**src/rtl/base_gfx_pkg.sv**
```systemverilog
// Shared types for the background graphics path: palette index, screen
// coordinate and the per-pixel sideband bundle carried alongside image data.
package base_gfx_pkg;

    typedef logic [7:0] index_t;
    typedef logic [9:0] coord_t;

    typedef struct packed {
        logic blank;
        logic hs;
        logic vs;
        logic in_region;
    } sideband_t;

    localparam int SCREEN_W = 640;
    localparam int SCREEN_H = 480;

    // Idle sideband: blanked, syncs deasserted (high), outside the image.
    localparam sideband_t SB_IDLE = '{blank: 1'b0, hs: 1'b1, vs: 1'b1, in_region: 1'b0};

endpackage

```
**src/rtl/base_pixel_fetch_if.sv**
```systemverilog
// Video-timing, scroll-write, image-memory and palette-side signals of the
// background pixel fetch, bundled with producer (master) / fetch (slave) views.
interface base_pixel_fetch_if #(
    parameter int ADDR_W = 17
);
    import base_gfx_pkg::*;

    logic              pix_en;
    coord_t            DrawX;
    coord_t            DrawY;
    logic              blank_in;
    logic              hs_in;
    logic              vs_in;
    logic [1:0]        scroll_wr;
    logic [8:0]        scroll_wdata;
    logic [ADDR_W-1:0] rom_addr;
    index_t            rom_rddata;
    index_t            index;
    logic              blank_out;
    logic              hs_out;
    logic              vs_out;
    logic              scroll_pending;

    modport slave (
        input  pix_en, DrawX, DrawY, blank_in, hs_in, vs_in,
        input  scroll_wr, scroll_wdata, rom_rddata,
        output rom_addr, index, blank_out, hs_out, vs_out, scroll_pending
    );

    modport master (
        output pix_en, DrawX, DrawY, blank_in, hs_in, vs_in,
        output scroll_wr, scroll_wdata, rom_rddata,
        input  rom_addr, index, blank_out, hs_out, vs_out, scroll_pending
    );

endinterface

```
**src/rtl/base_sideband_delay.sv**
```systemverilog
// pix_en-gated shift register for sideband_t; every stage resets to idle so
// outputs stay blanked until fresh pixels have walked the full depth.
module base_sideband_delay
    import base_gfx_pkg::*;
#(
    parameter int DEPTH = 3
) (
    input  logic      clk,
    input  logic      rst_n,
    input  logic      i_en,
    input  sideband_t i_d,
    output sideband_t o_q
);

    sideband_t r_stage [DEPTH];

    // NOTE: non-blocking assignments let every stage sample the previous
    // stage's old value on the same edge, which is what makes this a shift.
    always_ff @(posedge clk or negedge rst_n) begin
        if (!rst_n) begin
            // NOTE: this array is a handful of flops, not a RAM, so resetting
            // every entry is cheap and guarantees clean sync after reset.
            for (int i = 0; i < DEPTH; i++) r_stage[i] <= SB_IDLE;
        end else if (i_en) begin
            r_stage[0] <= i_d;
            for (int i = 1; i < DEPTH; i++) r_stage[i] <= r_stage[i-1];
        end
    end

    assign o_q = r_stage[DEPTH-1];

endmodule

```
**src/rtl/base_pixel_fetch.sv**
```systemverilog
// Background pixel fetch: scrolled image address generation, frame-synchronous
// scroll commit, and sideband alignment across the image-memory read latency.
module base_pixel_fetch
    import base_gfx_pkg::*;
#(
    parameter int     IMG_W       = 320,
    parameter int     IMG_H       = 240,
    parameter int     SCALE_SHIFT = 1,
    parameter int     ROM_LAT     = 2,
    parameter index_t BG_INDEX    = 8'h00,
    parameter int     ADDR_W      = 17
) (
    input  logic                Clk,
    input  logic                Reset_n,
    base_pixel_fetch_if.slave   bus
);

    localparam int LAT = 1 + ROM_LAT;

    logic [10:0]       w_src_x, w_src_y;
    logic [10:0]       w_sum_x, w_sum_y;
    logic [10:0]       w_sx, w_sy;
    logic              w_in_region;
    logic [ADDR_W-1:0] w_addr;
    logic              w_wr_x, w_wr_y, w_commit;
    sideband_t         w_sb_in, w_sb_out;

    logic [8:0]        r_scroll_x_pend, r_scroll_y_pend;
    logic [8:0]        r_scroll_x_act, r_scroll_y_act;
    logic              r_scroll_pending;
    logic              r_vs_prev;
    logic [ADDR_W-1:0] r_rom_addr;

    // Constant-coefficient multiply by IMG_W, unrolled into shifted adds.
    function automatic logic [ADDR_W-1:0] mul_img_w(input logic [10:0] y);
        logic [ADDR_W-1:0] acc;
        acc = '0;
        for (int i = 0; i < 32; i++) begin
            if (IMG_W[i]) acc = acc + (ADDR_W'(y) << i);
        end
        return acc;
    endfunction

    assign w_src_x = 11'(bus.DrawX) >> SCALE_SHIFT;
    assign w_src_y = 11'(bus.DrawY) >> SCALE_SHIFT;
    assign w_sum_x = w_src_x + 11'(r_scroll_x_act);
    assign w_sum_y = w_src_y + 11'(r_scroll_y_act);
    assign w_sx    = (w_sum_x >= 11'(IMG_W)) ? w_sum_x - 11'(IMG_W) : w_sum_x;
    assign w_sy    = (w_sum_y >= 11'(IMG_H)) ? w_sum_y - 11'(IMG_H) : w_sum_y;
    assign w_addr  = mul_img_w(w_sy) + ADDR_W'(w_sx);

    // Region test deliberately ignores scroll: it bounds the image on screen.
    assign w_in_region = (w_src_x < 11'(IMG_W)) && (w_src_y < 11'(IMG_H));

    assign w_wr_x   = bus.scroll_wr[0] && (bus.scroll_wdata < 9'(IMG_W));
    assign w_wr_y   = bus.scroll_wr[1] && (bus.scroll_wdata < 9'(IMG_H));
    assign w_commit = bus.pix_en && r_vs_prev && !bus.vs_in;

    // Commit copies the pre-write pending value; a coincident write stays pending.
    always_ff @(posedge Clk or negedge Reset_n) begin
        if (!Reset_n) begin
            r_scroll_x_pend  <= '0;
            r_scroll_y_pend  <= '0;
            r_scroll_x_act   <= '0;
            r_scroll_y_act   <= '0;
            r_scroll_pending <= 1'b0;
            r_vs_prev        <= 1'b1;
        end else begin
            if (bus.pix_en) r_vs_prev <= bus.vs_in;
            if (w_commit) begin
                r_scroll_x_act <= r_scroll_x_pend;
                r_scroll_y_act <= r_scroll_y_pend;
            end
            if (w_wr_x) r_scroll_x_pend <= bus.scroll_wdata;
            if (w_wr_y) r_scroll_y_pend <= bus.scroll_wdata;
            if (w_wr_x || w_wr_y) r_scroll_pending <= 1'b1;
            else if (w_commit)    r_scroll_pending <= 1'b0;
        end
    end

    always_ff @(posedge Clk or negedge Reset_n) begin
        if (!Reset_n)        r_rom_addr <= '0;
        else if (bus.pix_en) r_rom_addr <= w_addr;
    end

    assign w_sb_in = '{blank: bus.blank_in, hs: bus.hs_in, vs: bus.vs_in, in_region: w_in_region};

    base_sideband_delay #(
        .DEPTH (LAT)
    ) u_sideband_delay (
        .clk   (Clk),
        .rst_n (Reset_n),
        .i_en  (bus.pix_en),
        .i_d   (w_sb_in),
        .o_q   (w_sb_out)
    );

    assign bus.rom_addr       = r_rom_addr;
    assign bus.index          = (w_sb_out.in_region && w_sb_out.blank) ? bus.rom_rddata : BG_INDEX;
    assign bus.blank_out      = w_sb_out.blank;
    assign bus.hs_out         = w_sb_out.hs;
    assign bus.vs_out         = w_sb_out.vs;
    assign bus.scroll_pending = r_scroll_pending;

endmodule
```
**src/flat_wrapper.sv**
```systemverilog
// flat-port wrapper written by rule: the top's interface ports become plain ports
module base_pixel_fetch_flat import base_gfx_pkg::*;
#(
    parameter int     IMG_W       = 320,
    parameter int     IMG_H       = 240,
    parameter int     SCALE_SHIFT = 1,
    parameter int     ROM_LAT     = 2,
    parameter index_t BG_INDEX    = 8'h00,
    parameter int     ADDR_W      = 17
)
  (Clk, Reset_n, bus_pix_en, bus_DrawX, bus_DrawY, bus_blank_in, bus_hs_in, bus_vs_in, bus_scroll_wr, bus_scroll_wdata, bus_rom_rddata, bus_rom_addr, bus_index, bus_blank_out, bus_hs_out, bus_vs_out, bus_scroll_pending);
  base_pixel_fetch_if #(.ADDR_W(ADDR_W)) bus_i ();
  input  logic Clk;
  input  logic Reset_n;
  input wire logic [$bits(bus_i.pix_en)-1:0] bus_pix_en;
  input wire logic [$bits(bus_i.DrawX)-1:0] bus_DrawX;
  input wire logic [$bits(bus_i.DrawY)-1:0] bus_DrawY;
  input wire logic [$bits(bus_i.blank_in)-1:0] bus_blank_in;
  input wire logic [$bits(bus_i.hs_in)-1:0] bus_hs_in;
  input wire logic [$bits(bus_i.vs_in)-1:0] bus_vs_in;
  input wire logic [$bits(bus_i.scroll_wr)-1:0] bus_scroll_wr;
  input wire logic [$bits(bus_i.scroll_wdata)-1:0] bus_scroll_wdata;
  input wire logic [$bits(bus_i.rom_rddata)-1:0] bus_rom_rddata;
  output wire logic [$bits(bus_i.rom_addr)-1:0] bus_rom_addr;
  output wire logic [$bits(bus_i.index)-1:0] bus_index;
  output wire logic [$bits(bus_i.blank_out)-1:0] bus_blank_out;
  output wire logic [$bits(bus_i.hs_out)-1:0] bus_hs_out;
  output wire logic [$bits(bus_i.vs_out)-1:0] bus_vs_out;
  output wire logic [$bits(bus_i.scroll_pending)-1:0] bus_scroll_pending;
  assign bus_i.pix_en = bus_pix_en;
  assign bus_i.DrawX = bus_DrawX;
  assign bus_i.DrawY = bus_DrawY;
  assign bus_i.blank_in = bus_blank_in;
  assign bus_i.hs_in = bus_hs_in;
  assign bus_i.vs_in = bus_vs_in;
  assign bus_i.scroll_wr = bus_scroll_wr;
  assign bus_i.scroll_wdata = bus_scroll_wdata;
  assign bus_i.rom_rddata = bus_rom_rddata;
  assign bus_rom_addr = bus_i.rom_addr;
  assign bus_index = bus_i.index;
  assign bus_blank_out = bus_i.blank_out;
  assign bus_hs_out = bus_i.hs_out;
  assign bus_vs_out = bus_i.vs_out;
  assign bus_scroll_pending = bus_i.scroll_pending;
  base_pixel_fetch #(.IMG_W(IMG_W), .IMG_H(IMG_H), .SCALE_SHIFT(SCALE_SHIFT), .ROM_LAT(ROM_LAT), .BG_INDEX(BG_INDEX), .ADDR_W(ADDR_W)) u_core (.Clk(Clk), .Reset_n(Reset_n), .bus(bus_i));
endmodule
```
**config.mk**
```make
export PLATFORM = asap7
export DESIGN_NAME = base_pixel_fetch_flat
export DESIGN_NICKNAME = d
export VERILOG_FILES = /design/src/rtl/base_gfx_pkg.sv /design/src/rtl/base_pixel_fetch_if.sv /design/src/rtl/base_sideband_delay.sv /design/src/rtl/base_pixel_fetch.sv /design/src/flat_wrapper.sv
export SDC_FILE = /design/constraint.sdc
export NUM_CORES = 1
export LEC_CHECK = 0
export BUFFER_PORTS_ARGS = -buffer_cell BUFx2_ASAP7_75t_R
export CORE_MARGIN = 1
export CORE_UTILIZATION = 59
export CORNER = WC
export CTS_CLUSTER_DIAMETER = 30
export DETAILED_ROUTE_END_ITERATION = 12
export GPL_ROUTABILITY_DRIVEN = 1
export PLACE_DENSITY = 0.83
export SYNTH_ARGS = -nofsm -noshare
export SYNTH_HDL_FRONTEND = slang
export SYNTH_SLANG_ARGS = --single-unit
```
**constraint.sdc**
```tcl
# times in ps, capacitances in fF
create_clock -name Clk -period 1330 [get_ports Clk]
set_clock_uncertainty 10 [all_clocks]
set_input_delay 199.5 -clock Clk [delete_from_list [all_inputs] [get_ports Clk]]
set_output_delay 199.5 -clock Clk [all_outputs]
set_load 2 [all_outputs]
```
==> impl_results.md, run 1 <==
* Status: complete, no violations
* Hold WS at about 74 ps
* Sequential cell area in the final layout at 25.0 um2
* Clock network fraction of total power at 9.6%
* Tot GR Track Use at roughly 9%
* Unrepaired setup endpoints after global routing: false
* Count of maximum capacitance violations at 0
* Data required time of the critical path at between 1000 and 1500 ps
* Leading register cell type out of synthesis: DFFASRHQNx1
* Top achievable clock speed at 911 MHz
* Gate power share at 71.1%
* Clock H-tree levels at 3
* Remaining antenna violation count after routing at 0
* Row count at 39
* Synthesized-area fraction occupied by ao, oa, aoi and oai cells at 21.7%
* Post-synth top cells: 66 x DFFASRHQNx1, 59 x INVx1, 46 x NAND2x1
* Top-level I/O count at 74
* Signal arrival time at the worst endpoint at 1147 ps
* DRC viols at 0
* Number of warnings printed during yosys synthesis at 1
* Seq cells post-synth at 66
* Reg-to-reg slack, setup at ~240 ps
* Insertion delay of the later-clocked pin in the worst-skew pair at between 90 and 100 ps
* Switching power as a share of total power at between 40% and 50%
* Count leader, synth: DFFASRHQNx1
* Detailed-route via count at around 4.6k
* Post-DR wirelength/cell at 1.59 um
* Internal at between 200 and 250 uW
* Library cell occupying the most area in the post-synthesis netlist: DFFASRHQNx1
* Iteration count of the initial detailed-routing pass at 3
* WL final at around 1100 um
* Hold Vio Cnt, Final at 0
* HPWL after detailed placement at 921 um
* Combinational family with the most area after synthesis: compound AO/OA/AOI/OAI gates
* DRC marker count from the first detailed-route iteration at 90
* Die span in y at about 13 um
* Post-layout utilization of the core at 71.1%
* Antenna cells at 0
* Footprint of the multi-input gates at about 41 um2
* Share of cells above drive strength 1 at between 40 and 50%
* Via-to-Cell Ratio at 6.34
* Clk buf depth at 2
* Leakage component of the power at around 720 nW
* Count of cell types in the netlist at 38
* Weighted congestion at the end of routability-driven global placement at 0.586
* Simple-gate area share of the yosys netlist at between 20% and 30%
* Share of synthesized cell area in full adder, half adder and majority cells at about 4.0%
* Sort of element at the start of the critical path: input port
* Top area cells in the synthesized netlist: DFFASRHQNx1 36%, XNOR2x2 8.7%, OA21x2 5.9%
* Count of hold-fix buffers inserted at cts at 0
* Setup-violating endpoint count in the final report at 0
* Clock transition at path regs at ~32 ps
* Post-CTS Setup Bufs at 0
* Sum of negative setup slack at 0 ps
* Number of slew-limit violations in the final report at 0
* Portion of the post-synthesis area used by sequential elements at between 30 and 40%
* Class of the worst hold path: reg2reg
* Xor and xnor fraction of the mapped netlist area at 12.2%
* Total Nets Final at around 690
* Sequential share of power at about a fifth
* DIE WIDTH at 12.9 um
* Core Area at 114 um2
* Number of global-route vias before repair at 4498
* Final Cycle Share at 82.5%
* Clock sink total at 66
* Worst slew margin relative to its limit at 23.2%
* Worst-path maximum fanout at 4
* Tmin final at roughly 1100 ps
* Die area at between 150 and 200 um2
* Synth top area share at approximately 36%
* TritonCTS clock tree: done
* Port bufs at around 70
* Share of flip-flops with an asynchronous set or reset after synthesis at 100%
* Clock root cell: BUFx4
* Kind of end point of the critical path: flip-flop
* Average cell area after synthesis at between 0.1 and 0.15 um2
* Number of buffers created by CTS at 9
* Relative area change from synthesis to final layout at 16.0%
* Cts repair resizes at 0
* Area of the mapped netlist at approximately 70 um2
* Global-route wire length before repair at between 1500 and 2000 um
* Synth Instances at roughly 500
* Filler instances at approximately 600
* Peak supply drop at around 2.9 mV
* Remaining global-route overflow at 0
* Worst setup path category: in2reg
* Pwr Density at around 4300 nW/um2
* P_sw at roughly 140 uW
* Starting density of the core at about three fifths
* Pin count of the biggest net entering global routing at 38
* Worst-margin pin slew at between 200 and 250 ps
## path summary, 6_finish.rpt
path | from | endpoint | cells after the start
worst max-delay path | bus_DrawX[1] | u_core.bus.rom_addr[13] | 22
worst min-delay path | u_core.bus.rom_addr[12] | u_core.bus.rom_addr[12] | 1
worst max register to register | u_core.r_scroll_x_act[0] | u_core.bus.rom_addr[13] | 22
worst min register to register | u_core.bus.rom_addr[12] | u_core.bus.rom_addr[12] | 1
max in group asynchronous | Reset_n | u_core.r_scroll_y_act[7] | 2
min in group asynchronous | Reset_n | u_core.u_sideband_delay.o_q[3] | 1
## layout make-up
type	instances	area share (%)
inverter	63	3.50
multi-input combinational	356	50.3
tie	66	3.57
clock buffer	13	1.88
timing repair buffer	74	6.69
clock inverter	3	0.325
sequential	66	31.0
tap	78	2.81
## registers in the layout, indices dropped and copies added, names as in the netlist
signal                           flops
u_core.bus.rom_addr                 17
u_core.bus.scroll_pending            1
u_core.r_scroll_x_act                9
u_core.r_scroll_x_pend               9
u_core.r_scroll_y_act                9
u_core.r_scroll_y_pend               9
u_core.r_vs_prev                     1
u_core.u_sideband_delay.o_q          4
u_core.u_sideband_delay.r_stage      7
## cell usage in the layout, fill, tap and decap left out, drive strengths merged, types with 26 or more instances in the layout
| cell type | count |
|---|---|
| BUF | 87 |
| DFFASRHQN | 66 |
| TIEHI | 66 |
| INV | 66 |
| NAND2 | 46 |
| AND2 | 44 |
| OA21 | 40 |
| XNOR2 | 39 |
| AO21 | 29 |
| NOR2 | 26 |
## metal layers
metal	global-route usage, %	vias up	routed length (um)
M7	0	-	0
M6	0	0	0
M5	3.54	0	47
M4	2.88	53	105
M3	18.2	208	580
M2	19.0	2452	408
M1	-	1845	-
## power groups by stage
stage | clock, mW | combinational [mW] | sequential, mW
3_5_place_dp | 0 | 0.246 | 0.0681
5_1_grt | 0.0353 | 0.259 | 0.0677
4_1_cts | 0.0337 | 0.247 | 0.0670
3_3_place_gp | 0 | 0.241 | 0.0678
2_1_floorplan | 0 | 0.220 | 0.0671
6_report | 0.0333 | 0.246 | 0.0669
## critical path, stage by stage
cell	delay, ps
BUFx2	28
AND2x2	33
FAx1	45
INVx1	29
MAJx2	49
MAJx2	50
AO21x1	41
XNOR2x2	54
NAND2x1	30
AND3x1	40
AO21x1	30
FAx1	105
INVx1	42
FAx1	55
AO21x1	44
NAND2x1	25
AO221x1	49
AND2x2	31
OA211x2	53
OR2x2	38
XOR2x2	47
AO21x1	27
## logic make-up after synthesis
group	after synthesis
and+or+nand+nor	157
AOI/OAI and AO/OA	128
buffers and inverters	78
DFF	66
xor gates and xnor gates	53
adders and majority gates	18
other	1
## through the flow
| step | cells | power [mW] | cell area (um2) | setup WS, ps |
|---|---|---|---|---|
| floorplan | 566 | 0.287 | 72.5 | 223 |
| finish | 719 | 0.346 | 80.8 | 232 |
| CTS | 719 | 0.347 | 80.8 | 237 |
| global placement | 703 | 0.309 | 79.0 | 164 |
| global route | 719 | 0.362 | 80.8 | 200 |
| detailed placement | 703 | 0.315 | 79.0 | 140 |
No activity file was read; power rests on OpenSTA's default activity.
==> inputs of run 2 (changes only) <==
==> constraint.sdc (replaced) <==
# times in ps, capacitances in fF
create_clock -name Clk -period 1100 [get_ports Clk]
set_clock_uncertainty 10 [all_clocks]
set_input_delay 165 -clock Clk [delete_from_list [all_inputs] [get_ports Clk]]
set_output_delay 165 -clock Clk [all_outputs]
set_load 2 [all_outputs]
==> run 2 against run 1 <==
Register-to-register slack worse by 180 ps. Cell count increased by 1.3%. Die area unchanged. Flip-flop and latch count stayed put. Sequential share of layout area shrank 0.30 points. Critical path depth stayed put. Clock power is 20% higher. Total power is 23% higher. Wire length is 0.26% lower. Via count increased by 2.2%. Global-route usage shrank 0.20 points. Count of clock-buffer cells in the layout fell by 3. Critical path type is now reg2reg. Largest cell class unchanged. Highest routed layer unchanged.
==> impl_results.md, run 2 (synthesized netlist as in run 1, its figures left out) <==
* Count of maximum capacitance violations at 0 (unchanged)
* Number of global-route vias before repair at 4516 (+0.40%)
* Clk buf depth at 2 (unchanged)
* Weighted congestion at the end of routability-driven global placement at 0.589 (+0.63%)
* Detailed-route via count at 4658 (+2.2%)
* Unrepaired setup endpoints after global routing: false
* Total power of the final layout at 424 uW (+23%)
* Tmin final at 1041 ps
* Clock H-tree levels at 3 (unchanged)
* Relative area change from synthesis to final layout at 17.1%
* Number of cells after detailed placement at 712 (+1.3%)
* Remaining antenna violation count after routing at 0 (unchanged)
* Count of hold-fix buffers inserted at cts at 0 (unchanged)
* Least setup slack across all paths after layout at 59.0 ps (-173 ps)
* Top achievable clock speed at roughly 960 MHz
* Core Area at 114 um2 (unchanged)
* Worst setup path category: reg2reg
* Global-route wire length before repair at 1930 um (-1.3%)
* DRC viols at 0 (unchanged)
* Worst-margin pin slew at 244 ps (-1.81 ps)
* DRC marker count from the first detailed-route iteration at 112 (+24%)
* Via-to-Cell Ratio at 6.40 (+0.93%)
* Flip-flop count of the largest register after layout at 17 (unchanged)
* Clock sink total at 66 (unchanged)
* Total Nets Final at 696 (+1.3%)
* Status: complete, no violations
* Setup-violating endpoint count in the final report at 0 (unchanged)
* Leakage component of the power at 731 nW (+1.0%)
* Row count at 39 (unchanged)
* Clock root cell: BUFx4
* Die span in y at 12.9 um (unchanged)
* TritonCTS clock tree: done
* Data required time of the critical path at 1154 ps (-226 ps)
* Tot GR Track Use at 8.69% (-0.20 points)
* Pin count of the biggest net entering global routing at 37 (-2.6%)
* Pwr Density at 5200 nW/um2 (+21%)
* Most common cell after layout, fill and taps aside: BUFx2
* Final Cycle Share at between 90% and 100%
* Port bufs at 71 (unchanged)
* Worst-path maximum fanout at 4 (unchanged)
* Non-Filler Instances at 728 (+1.3%)
* Sort of element at the start of the critical path: flip-flop
* Number of buffers created by CTS at 9 (unchanged)
* Clock transition at path regs at 36 ps (+4 ps)
* Startpoint of the worst-slack reg-to-reg timing path: u_core.r_scroll_x_act[0]
* Worst slew margin relative to its limit at 23.8% (+0.57 points)
* Die area at 166 um2 (unchanged)
* Hold Vio Cnt, Final at 0 (unchanged)
* Remaining global-route overflow at 0 (unchanged)
* Sum of negative setup slack at 0 ps (unchanged)
* Antenna cells at 0 (unchanged)
* Signal arrival time at the worst endpoint at 1095 ps (-52 ps)
* Starting density of the core at 61.3% (unchanged)
* Share of cells above drive strength 1 at 43.5% (+0.79 points)
* Post-layout utilization of the core at 71.8% (+0.69 points)
* Iteration count of the initial detailed-routing pass at 4 (+1)
* Peak supply drop at 4.35 mV (+48%)
* Top-level I/O count at 74 (unchanged)
* Pre-CTS setup slack at -4.84 ps (-144 ps)
* Kind of end point of the critical path: flip-flop
* DIE WIDTH at 12.9 um (unchanged)
* Class of the worst hold path: reg2reg
* WL final at 1140 um (-0.26%)
* Sequential cell area in the final layout at 25.0 um2 (unchanged)
* Filler instances at 609 (+2.0%)
* HPWL after detailed placement at 930 um (+1.0%)
* Crit. Startpoint: u_core.r_scroll_x_act[0]
* Number of slew-limit violations in the final report at 0 (unchanged)
* Post-DR wirelength/cell at 1.56 um (-1.5%)
* Insertion delay of the later-clocked pin in the worst-skew pair at 94 ps (+3 ps)
* Post-CTS Setup Bufs at 0 (unchanged)
* Source of the worst hold timing path: u_core.bus.rom_addr[12]
* Footprint of the multi-input gates at 40.6 um2 (unchanged)
* Cts repair resizes at 0 (unchanged)
* Commonest non-fill, non-tap cells in the layout: 82 x BUFx2, 66 x DFFASRHQNx1, 66 x TIEHIx1, 59 x INVx1, 46 x NAND2x1
-- run 2: cell count changes in the layout (fill, tap and decap cells not counted) --
| cell | change |
|---|---|
| BUFx10 | +1 |
| BUFx2 | +8 |
| INVx6 | +2 |
| INVx4 | -2 |
| CKINVDCx5p33 | +1 |
| BUFx8 | -3 |
| INVx3 | +2 |
-- run 2: final timing paths --
| check | cells after the start | to | slack, ps |
|---|---|---|---|
| setup / recovery | 22 | u_core.bus.rom_addr[13] | 59 |
| hold / removal | 1 | u_core.bus.rom_addr[12] | 72 |
| setup reg to reg | 22 | u_core.bus.rom_addr[13] | 59 |
| hold reg to reg | 1 | u_core.bus.rom_addr[12] | 72 |
| max in group asynchronous | 2 | u_core.r_scroll_x_act[5] | 797 |
| min in group asynchronous | 1 | u_core.u_sideband_delay.o_q[3] | 76 |
-- run 2: final cells by class --
type | instances | share of cell area [%]
clock buffers | 10 | 1.38
inverters | 63 | 3.47
tie cells | 66 | 3.54
repair buffers | 83 | 7.43
clock inverters | 6 | 0.965
well taps | 78 | 2.79
multi-input cells | 356 | 49.8
flip-flops and latches | 66 | 30.7
-- run 2: where the power goes --
| part | leakage (nW) | internal (mW) | total (mW) | switching [mW] |
|---|---|---|---|---|
| Clock | 28.8 | 0.0171 | 0.0398 | 0.0226 |
| Combinational | 535 | 0.164 | 0.304 | 0.139 |
| Sequential | 168 | 0.0711 | 0.0807 | 0.00938 |
| Total | 731 | 0.252 | 0.424 | 0.171 |
-- run 2: layer usage --
layer	track usage, %	vias up	routed length, um
M7	0	-	0
M6	0	0	0
M5	2.47	0	40
M4	3.48	47	117
M3	18.7	221	585
M2	17.7	2527	395
M1	-	1863	-
-- run 2: critical path, stage by stage, from the launching register on --
cell and delay, ps:
DFFASRHQNx1 97, INVx1 28, AND2x2 39, FAx1 38
INVx1 26, MAJx2 48, MAJx2 48, AO21x1 41
XNOR2x2 47, NAND2x1 26, AND3x1 41, AO21x1 30
FAx1 95, INVx1 37, FAx1 48, AO21x1 42
NAND2x1 25, AO221x1 49, AND2x2 30, OA211x2 53
OR2x2 38, XOR2x2 47, AO21x1 27
-- run 2: per-stage QoR --
stage          instance area (um2)  hold slack (ps)
5_1_grt                       81.6             72.9
4_1_cts                       81.6             72.2
6_report                      81.6             71.5
3_3_place_gp                  79.7             72.2
2_1_floorplan                 72.5             69.1
3_5_place_dp                  79.7             72.7
